==> config.mk <==
export PLATFORM = ihp-sg13g2
export DESIGN_NAME = phy_clk_div_flat
export DESIGN_NICKNAME = d
export VERILOG_FILES = /design/src/rtl/phy_clk_div_if.sv /design/src/rtl/phy_clk_div.sv /design/src/flat_wrapper.sv
export SDC_FILE = /design/constraint.sdc
export NUM_CORES = 1
export LEC_CHECK = 0
export CAP_MARGIN = 25
export CELL_PAD_IN_SITES_DETAIL_PLACEMENT = 1
export CELL_PAD_IN_SITES_GLOBAL_PLACEMENT = 1
export CORE_ASPECT_RATIO = 0.7
export CORE_MARGIN = 24
export CORE_UTILIZATION = 40
export CTS_CLUSTER_SIZE = 7
export DETAILED_ROUTE_END_ITERATION = 6
export DONT_BUFFER_PORTS = 1
export PLACE_DENSITY_LB_ADDON = 0.25
export SETUP_SLACK_MARGIN = 0.05
export SYNTH_ARGS = -nofsm -noshare
export SYNTH_HDL_FRONTEND = slang
export SYNTH_SLANG_ARGS = --single-unit
==> constraint.sdc <==
create_clock -name clk_in -period 1.9 [get_ports clk_in]
set_input_delay 0.19 -clock clk_in [delete_from_list [all_inputs] [get_ports clk_in]]
set_output_delay 0.19 -clock clk_in [all_outputs]
set_load 0.005 [all_outputs]
==> src/rtl/phy_clk_div_if.sv <==
// Control/status bundle between the PHY clock controller and phy_clk_div.
// The master drives ratio/load/enable; the divider returns ack, active and the divided clock.
interface phy_clk_div_if #(
    parameter int DIV_W = 8
);
    logic [DIV_W-1:0] div_ratio;
    logic             div_load;
    logic             div_en;
    logic             div_ack;
    logic             div_active;
    logic             clk_div_out;

    modport master (
        output div_ratio,
        output div_load,
        output div_en,
        input  div_ack,
        input  div_active,
        input  clk_div_out
    );

    modport slave (
        input  div_ratio,
        input  div_load,
        input  div_en,
        output div_ack,
        output div_active,
        output clk_div_out
    );
endinterface

==> src/rtl/phy_clk_div.sv <==
// Programmable integer clock divider feeding phy_clk_buffer. The divided clock
// comes from a single flop; ratio changes and stops only happen at a period boundary.
module phy_clk_div #(
    parameter int DIV_W = 8
) (
    input  logic         clk_in,
    input  logic         reset_n,
    phy_clk_div_if.slave dif
);

    typedef enum logic {
        IDLE = 1'b0,
        RUN  = 1'b1
    } state_t;

    state_t           state_r,  state_nxt_s;
    logic [DIV_W-1:0] cur_r,    cur_nxt_s;
    logic [DIV_W-1:0] pend_r,   pend_nxt_s;
    logic             pend_v_r, pend_v_nxt_s;
    logic [DIV_W-1:0] cnt_r,    cnt_nxt_s;
    logic             out_r,    out_nxt_s;
    logic             ack_r;
    logic             active_r;
    logic             apply_s;
    logic             boundary_s;
    logic [DIV_W:0]   hi_sum_s;
    logic [DIV_W:0]   hi_s;
    logic [DIV_W:0]   cnt_inc_s;

    // Ratios 0 and 1 cannot produce a clock, so they are promoted to 2 on capture.
    function automatic logic [DIV_W-1:0] clamp_ratio(input logic [DIV_W-1:0] r);
        if (r < DIV_W'(2)) begin
            return DIV_W'(2);
        end else begin
            return r;
        end
    endfunction

    // High-phase length ceil(cur/2) and next count, one bit wider to avoid overflow at the max ratio.
    always_comb begin
        hi_sum_s   = {1'b0, cur_r} + {{DIV_W{1'b0}}, 1'b1};
        hi_s       = {1'b0, hi_sum_s[DIV_W:1]};
        cnt_inc_s  = {1'b0, cnt_r} + {{DIV_W{1'b0}}, 1'b1};
        boundary_s = (cnt_r == (cur_r - DIV_W'(1)));
    end

    // Next-state, counter, ratio bookkeeping and next output level.
    always_comb begin
        state_nxt_s  = state_r;
        cnt_nxt_s    = cnt_r;
        cur_nxt_s    = cur_r;
        pend_nxt_s   = pend_r;
        pend_v_nxt_s = pend_v_r;
        out_nxt_s    = 1'b0;
        apply_s      = 1'b0;

        case (state_r)
            IDLE: begin
                cnt_nxt_s = '0;
                apply_s   = pend_v_r;
                if (dif.div_en) begin
                    state_nxt_s = RUN;
                    out_nxt_s   = 1'b1;
                end else begin
                    state_nxt_s = IDLE;
                    out_nxt_s   = 1'b0;
                end
            end
            RUN: begin
                if (boundary_s) begin
                    cnt_nxt_s = '0;
                    apply_s   = pend_v_r;
                    if (dif.div_en) begin
                        state_nxt_s = RUN;
                        out_nxt_s   = 1'b1;
                    end else begin
                        state_nxt_s = IDLE;
                        out_nxt_s   = 1'b0;
                    end
                end else begin
                    cnt_nxt_s = cnt_inc_s[DIV_W-1:0];
                    out_nxt_s = (cnt_inc_s < hi_s);
                end
            end
            default: begin
                state_nxt_s = IDLE;
                cnt_nxt_s   = '0;
                out_nxt_s   = 1'b0;
            end
        endcase

        if (apply_s) begin
            cur_nxt_s    = pend_r;
            pend_v_nxt_s = 1'b0;
        end else begin
            cur_nxt_s    = cur_nxt_s;
        end

        // A capture on an applying edge refills pend; it waits for the next boundary.
        if (dif.div_load) begin
            pend_nxt_s   = clamp_ratio(dif.div_ratio);
            pend_v_nxt_s = 1'b1;
        end else begin
            pend_nxt_s   = pend_nxt_s;
        end
    end

    // State and output registers.
    always_ff @(posedge clk_in or negedge reset_n) begin
        if (!reset_n) begin
            state_r  <= IDLE;
            cur_r    <= DIV_W'(2);
            pend_r   <= DIV_W'(2);
            pend_v_r <= 1'b0;
            cnt_r    <= '0;
            out_r    <= 1'b0;
            ack_r    <= 1'b0;
            active_r <= 1'b0;
        end else begin
            state_r  <= state_nxt_s;
            cur_r    <= cur_nxt_s;
            pend_r   <= pend_nxt_s;
            pend_v_r <= pend_v_nxt_s;
            cnt_r    <= cnt_nxt_s;
            out_r    <= out_nxt_s;
            ack_r    <= apply_s;
            active_r <= (state_nxt_s == RUN);
        end
    end

    assign dif.clk_div_out = out_r;
    assign dif.div_ack     = ack_r;
    assign dif.div_active  = active_r;

endmodule

==> src/flat_wrapper.sv <==
// flat-port wrapper written by rule: the top's interface ports become plain ports
module phy_clk_div_flat 
#(
    parameter int DIV_W = 8
)
  (clk_in, reset_n, dif_div_ratio, dif_div_load, dif_div_en, dif_div_ack, dif_div_active, dif_clk_div_out);
  phy_clk_div_if #(.DIV_W(DIV_W)) dif_i ();
  input  logic clk_in;
  input  logic reset_n;
  input wire logic [$bits(dif_i.div_ratio)-1:0] dif_div_ratio;
  input wire logic [$bits(dif_i.div_load)-1:0] dif_div_load;
  input wire logic [$bits(dif_i.div_en)-1:0] dif_div_en;
  output wire logic [$bits(dif_i.div_ack)-1:0] dif_div_ack;
  output wire logic [$bits(dif_i.div_active)-1:0] dif_div_active;
  output wire logic [$bits(dif_i.clk_div_out)-1:0] dif_clk_div_out;
  assign dif_i.div_ratio = dif_div_ratio;
  assign dif_i.div_load = dif_div_load;
  assign dif_i.div_en = dif_div_en;
  assign dif_div_ack = dif_i.div_ack;
  assign dif_div_active = dif_i.div_active;
  assign dif_clk_div_out = dif_i.clk_div_out;
  phy_clk_div #(.DIV_W(DIV_W)) u_core (.clk_in(clk_in), .reset_n(reset_n), .dif(dif_i));
endmodule
==> run_results.csv, run 1 <==
group,metric,value,unit
grt,grt_pass1_vias,1461,
synth,synthDistinctLibCells,35,
grt,overflow,0,
sta,finalSetupViolations,0,
finish,num_antenna_cells,0,
drt,vias,1416,
synth,syn_nets,212,
drt,remaining_drc_errors,0,
critical_path,worstSetupStartpointType,"register",
synth,synth_ff_type,"dfrbpq_1",
finish,area_growth,-0.7251,%
grt,grt_util_metal3,7.523,%
cts,clockBufferDepth,2,
power,ir_drop,6.776,mV
synth,synth_warnings,1,
finish,nets,217,
power,total_power,0.002336,W
placed_design,dpl.hpwl,4.668,mm
placed_design,portBuffers,0,
outcome,status,"complete, no violations",
synth,syn_area,3253,µm²
run,maxCapViolCount,0,
synth,ys_ff_latch,28,
cts,cts_max_level,2,
drt,wire_per_inst,29.65,µm
cts,clkSinkCount,28,
floorplanning,initial_utilization,42.13,%
drt,firstDrtPassIters,4,
placed_design,gp_congestion,0.4554,
cts,insertion_delay,0.19,ns
sta,tns,0,ns
finish,layout_commonest_cell,"dfrbpq_1",
grt,antenna_found_initial,0,
critical_path,crit_type,"register to register",
critical_path,worst_ep_arrival_time,1.77,ns
grt,grt_max_degree,29,
cts,post_cts.repair.setup_buffers,0,
cts,root_buffer,"buf_4",
synth,netlist_instances,200,
sta,tightest_slew,0.2410,ns
floorplanning,tap_cells,0,
synth,yosysTopAreaCell,"dfrbpq_1",
floorplanning,die_area,19230,µm²
finish,drive_above_1_share,5.419,%
grt,grt.metal2_usage,10.13,%
grt,track_usage,4.364,%
sta,hold_violations,0,
critical_path,worstPathMaxFanout,8,
sta,rsz0062_at_grt,"no",
grt,grtUsagemetal4,0.04649,%
synth,yosys-top-cells-area,"dfrbpq_1 (42%), mux2_1 (8.9%), nor2_1 (5.6%), xnor2_1 (4.0%), a221oi_1 (3.1%)",
power,p_per_area,723.3,nW/µm²
cts,cts_tree,"built",
cts,postCtsHoldBufs,0,
min_path,min_path_type,"input port to register",
sta,max_freq,0.5906,GHz
power,p_leak,275.6,nW
cts,path_clk_slew,0.05,ns
grt,busiest_layer,"Metal2",
sta,finalCriticalPeriod,1.693,ns
sta,skew,0.002863,ns
grt,grt_pass1_wl,9.662,mm
drt,drt_wl_total,6.018,mm
floorplanning,placementRows,19,
synth,yosysTopAreaCellShare,42.16,%
sta,slew_violations,0,
drt,drt-initial-drc-count,101,
sta,relSlewSlack,90.39,%
sta,drv_fanout,0,
finish,layout_common_cells,"dfrbpq_1 (28), nor2_1 (25), mux2_1 (16)",
critical_path,endpoint_kind,"register",
floorplanning,die_y,123.5,µm
sta,fin_crit_sh,89.12,%
cts,cts_resized,0,
drt,vias_per_cell,6.975,
synth,synth.yosys.seq_area_share,42.16,%
floorplanning,io_pins,15,
cts,cts-buffers-inserted,5,
floorplanning,die_w,155.8,µm
floorplanning,core,7722,µm²
drt,postRouteAntennaNets,0,
synth,syn_area_per_cell,16.27,µm²
critical_path,worstPathRequired,1.98,ns
## worst paths after layout
check                                       from                endpoint  depth (start not counted)  slack [ns]
worst max-delay path             u_core.cur_r[0]  u_core.dif.clk_div_out                          8        0.21
min in group asynchronous                reset_n         u_core.cnt_r[7]                          0        0.09
worst min register to register  u_core.pend_r[0]        u_core.pend_r[0]                          2        0.31
worst min-delay path                dif_div_load        u_core.pend_r[0]                          1        0.08
worst max register to register   u_core.cur_r[0]  u_core.dif.clk_div_out                          8        0.21
max in group asynchronous                reset_n        u_core.pend_r[3]                          0        1.78
## area by class of cell
type	instances	area [µm²]
Clock buffer	5	72.58
Multi-Input combinational cell	151	1664
Sequential cell	28	1372
Fill cell	535	4492
Inverter	10	54.43
Timing Repair Buffer	9	67.13
## cell usage after synthesis, types with 2 or more instances
cell      instances
a21oi_1          11
buf_8             2
inv_1            10
o21ai_1           9
nor4_1            4
or4_1             2
nand2_1          12
nor2b_1           8
a21o_1            3
a221oi_1          7
nand2b_1          4
dfrbpq_1         28
and2_1            3
nand3b_1          2
nor2_1           25
nand3_1           6
mux2_1           16
xor2_1            7
buf_2             3
xnor2_1           9
or2_1             3
buf_1             4
nor3_1           10
## stage by stage
step                utilization, %  instances  hold WS [ns]  setup slack, ns  area, µm²
floorplan                        -        200        0.2677           0.4999       3253
global placement             40.88        198        0.2820           0.3439       3157
detailed placement           40.88        198        0.2764           0.2831       3157
CTS                          41.82        203       0.07791           0.2334       3230
global route                 41.82        203       0.06817          0.05049       3230
finish                       41.82        203       0.07774           0.2067       3230
## sequential cells by signal, indices dropped and copies added (netlist names)
signal / count
u_core.cnt_r: 8
u_core.cur_r: 8
u_core.pend_r: 8
u_core.dif.clk_div_out: 1
u_core.dif.div_ack: 1
u_core.pend_v_r: 1
u_core.state_r: 1
## power by group
part	total (W)	internal [W]	switching, W
Sequential	0.00121	0.00105	0.000166
Combinational	0.000896	0.000422	0.000474
Clock	0.000226	0.0000977	0.000128
## cells by family (layout without fill, tap and decap cells)
family	after synthesis	after routing	share of synthesized area, %
flops	28	28	42.16
buf+inv	21	24	6.693
mux	16	16	8.924
compound gates	32	32	10.65
simple gates	87	87	24.43
xor+xnor	16	16	7.139
## routing by layer
metal	part of all wire (%)	up-vias	wire, µm
Metal1	-	728	-
Metal2	51	666	3054
Metal3	48	22	2905
Metal4	0.96	0	58
Metal5	0	-	0
## worst max-delay path, cell delays in order, from the launching register on
cell      delay [ns]
dfrbpq_1        0.21
buf_1           0.16
nor2b_1         0.25
and4_2          0.27
nand2_1         0.11
nor4_1          0.20
a221oi_1        0.09
a221oi_1        0.19
a21o_1          0.10
Note: power is estimated with default switching activity, not from simulation.
==> run 2, diff against run 1 <==
==> constraint.sdc (replaced) <==
create_clock -name clk_in -period 1.9 [get_ports clk_in]
set_input_delay 0.19 -clock clk_in [delete_from_list [all_inputs] [get_ports clk_in]]
set_output_delay 0.19 -clock clk_in [all_outputs]
set_load 0.05 [all_outputs]
==> run 2 against run 1 <==
Wire length up 0.85%. Clock power about the same. First-iteration DRC count unchanged. Worst hold slack worse by 0.0036 ns. Critical path depth unchanged. Critical endpoint is now u_core.cur_r[0]. Cell count unchanged.
==> run_results.csv, run 2 (synthesis results as in run 1) <==
group,metric,value,unit
cts,root_buffer,"buf_4",
power,power_frac_seq,52.6,%
sta,fin_crit_sh,87.26,%
sta,skew,0.001898,ns
outcome,status,"complete, no violations",
critical_path,crit_start,"u_core.cur_r[2]",
power,intPower,0.001569,W
drt,vias,1383,
drt,postRouteAntennaNets,0,
run,maxCapViolCount,0,
sta,finalSetupViolations,0,
power,total_power,0.002358,W
finish,nets,217,
critical_path,endpoint_kind,"register",
drt,drt_wl_total,6.069,mm
finish,layout_commonest_cell,"dfrbpq_1",
power,p_per_area,728.5,nW/µm²
floorplanning,initial_utilization,42.13,%
drt,drt-initial-drc-count,101,
critical_path,worstSetupStartpointType,"register",
finish,area_growth,-0.5019,%
grt,antenna_found_initial,0,
grt,grt_max_degree,29,
drt,vias_per_cell,6.813,
grt,grt_pass1_wl,9.835,mm
sta,drv_fanout,0,
drt,firstDrtPassIters,4,
critical_path,worst_ep_arrival_time,1.74,ns
critical_path,r2r_start,"u_core.cur_r[2]",
cts,clockBufferDepth,2,
floorplanning,core,7722,µm²
cts,clkSinkCount,28,
floorplanning,placementRows,19,
floorplanning,die_area,19230,µm²
finish,drive_above_1_share,5.911,%
placed_design,portBuffers,0,
critical_path,worstPathRequired,1.98,ns
power,p_switching,0.0007892,W
critical_path,worstPathMaxFanout,8,
drt,wire_per_inst,29.90,µm
power,ir_drop,6.555,mV
sta,tightest_slew,0.2860,ns
sta,slew_violations,0,
cts,path_clk_slew,0.05,ns
floorplanning,io_pins,15,
power,clkPwrFrac,9.5,%
sta,rsz0062_at_grt,"no",
cts,insertion_delay,0.19,ns
drt,remaining_drc_errors,0,
cts,cts_tree,"built",
critical_path,reg2reg_depth,8,
min_path,min_path_type,"input port to register",
sta,hold_violations,0,
finish,reg.largest.list,"u_core.cnt_r: 8 flops, u_core.cur_r: 8 flops, u_core.pend_r: 8 flops",
critical_path,crit_type,"register to register",
sta,tns,0,ns
power,p_leak,272.9,nW
sta,finalCriticalPeriod,1.658,ns
grt,overflow,0,
critical_path,rrSetupSlack,0.24,ns
power,combPwrFrac,37.9,%
floorplanning,die_y,123.5,µm
cts,postCtsHoldBufs,0,
cts,cts_max_level,2,
placed_design,gp_congestion,0.4531,
floorplanning,die_w,155.8,µm
sta,max_freq,0.6031,GHz
finish,layout_common_cells,"dfrbpq_1 (28), nor2_1 (25), mux2_1 (16)",
critical_path,crit_end,"u_core.cur_r[0]",
floorplanning,tap_cells,0,
grt,track_usage,4.478,%
grt,grt_pass1_vias,1521,
placed_design,postPlaceCellArea,3157,µm²
critical_path,worstReg2RegEnd,"u_core.cur_r[0]",
power,switching_share,33.47,%
sta,relSlewSlack,88.60,%
finish,num_antenna_cells,0,
placed_design,dpl.hpwl,4.767,mm
finish,stdcell_area,3237,µm²
cts,cts-buffers-inserted,5,
## run 2: worst max-delay path: stages (launching register included)
cell and delay [ns]:
dfrbpq_1 0.27, buf_1 0.20, nor2b_1 0.17, mux2_1 0.13, a21oi_1 0.11, or4_1 0.22, a21oi_2 0.10, buf_2 0.16
mux2_1 0.19
## run 2: area by class of cell
class                           instances  area, µm²
Multi-Input combinational cell        151       1671
Timing Repair Buffer                    9      67.13
Inverter                               10      54.43
Sequential cell                        28       1372
Fill cell                             545       4485
Clock buffer                            5      72.58
## run 2: power groups by stage
stage               combinational, W  clock (W)  sequential [W]
floorplan                   0.000829          0         0.00116
global placement            0.000847          0         0.00125
detailed placement          0.000888          0         0.00125
CTS                         0.000894   0.000229         0.00124
global route                 0.00101   0.000255         0.00127
finish                      0.000895   0.000224         0.00124
## run 2: metal layers
metal	vias up	wire, µm	track usage [%]
Metal1	721	-	-
Metal3	16	2922	7.761
Metal5	-	0	0
Metal2	646	3080	10.32
Metal4	0	66	0.06974
## run 2: repair_timing
| item | CTS | global route |
|---|---|---|
| endpoints found under the hold margin | 0 | 0 |
| endpoints found under the setup margin | 0 | 2 |
| resized for setup | 0 | 1 |
| setup buffers | 0 | 0 |
## run 2: worst min-delay path by stage
stage	slack (ns)	startpoint	end	cells past startpoint
4_1_cts	0.07	dif_div_load	u_core.pend_r[0]	1
6_report	0.07	dif_div_load	u_core.pend_r[0]	1
3_5_place_dp	0.28	dif_div_load	u_core.pend_r[0]	1
5_1_grt	0.07	dif_div_load	u_core.pend_r[0]	1
3_3_place_gp	0.28	dif_div_load	u_core.pend_r[0]	1
2_1_floorplan	0.27	u_core.pend_r[1]	u_core.pend_r[1]	2
## run 2: metrics by stage
stage	std cells	worst slack, ns	util (%)	hold slack (ns)
detailed placement	198	0.2271	40.88	0.2838
floorplan	200	0.4964	-	0.2677
CTS	203	0.2057	41.82	0.07337
global placement	198	0.3441	40.88	0.2782
finish	203	0.2420	41.92	0.07416
global route	203	0.1112	41.92	0.06744
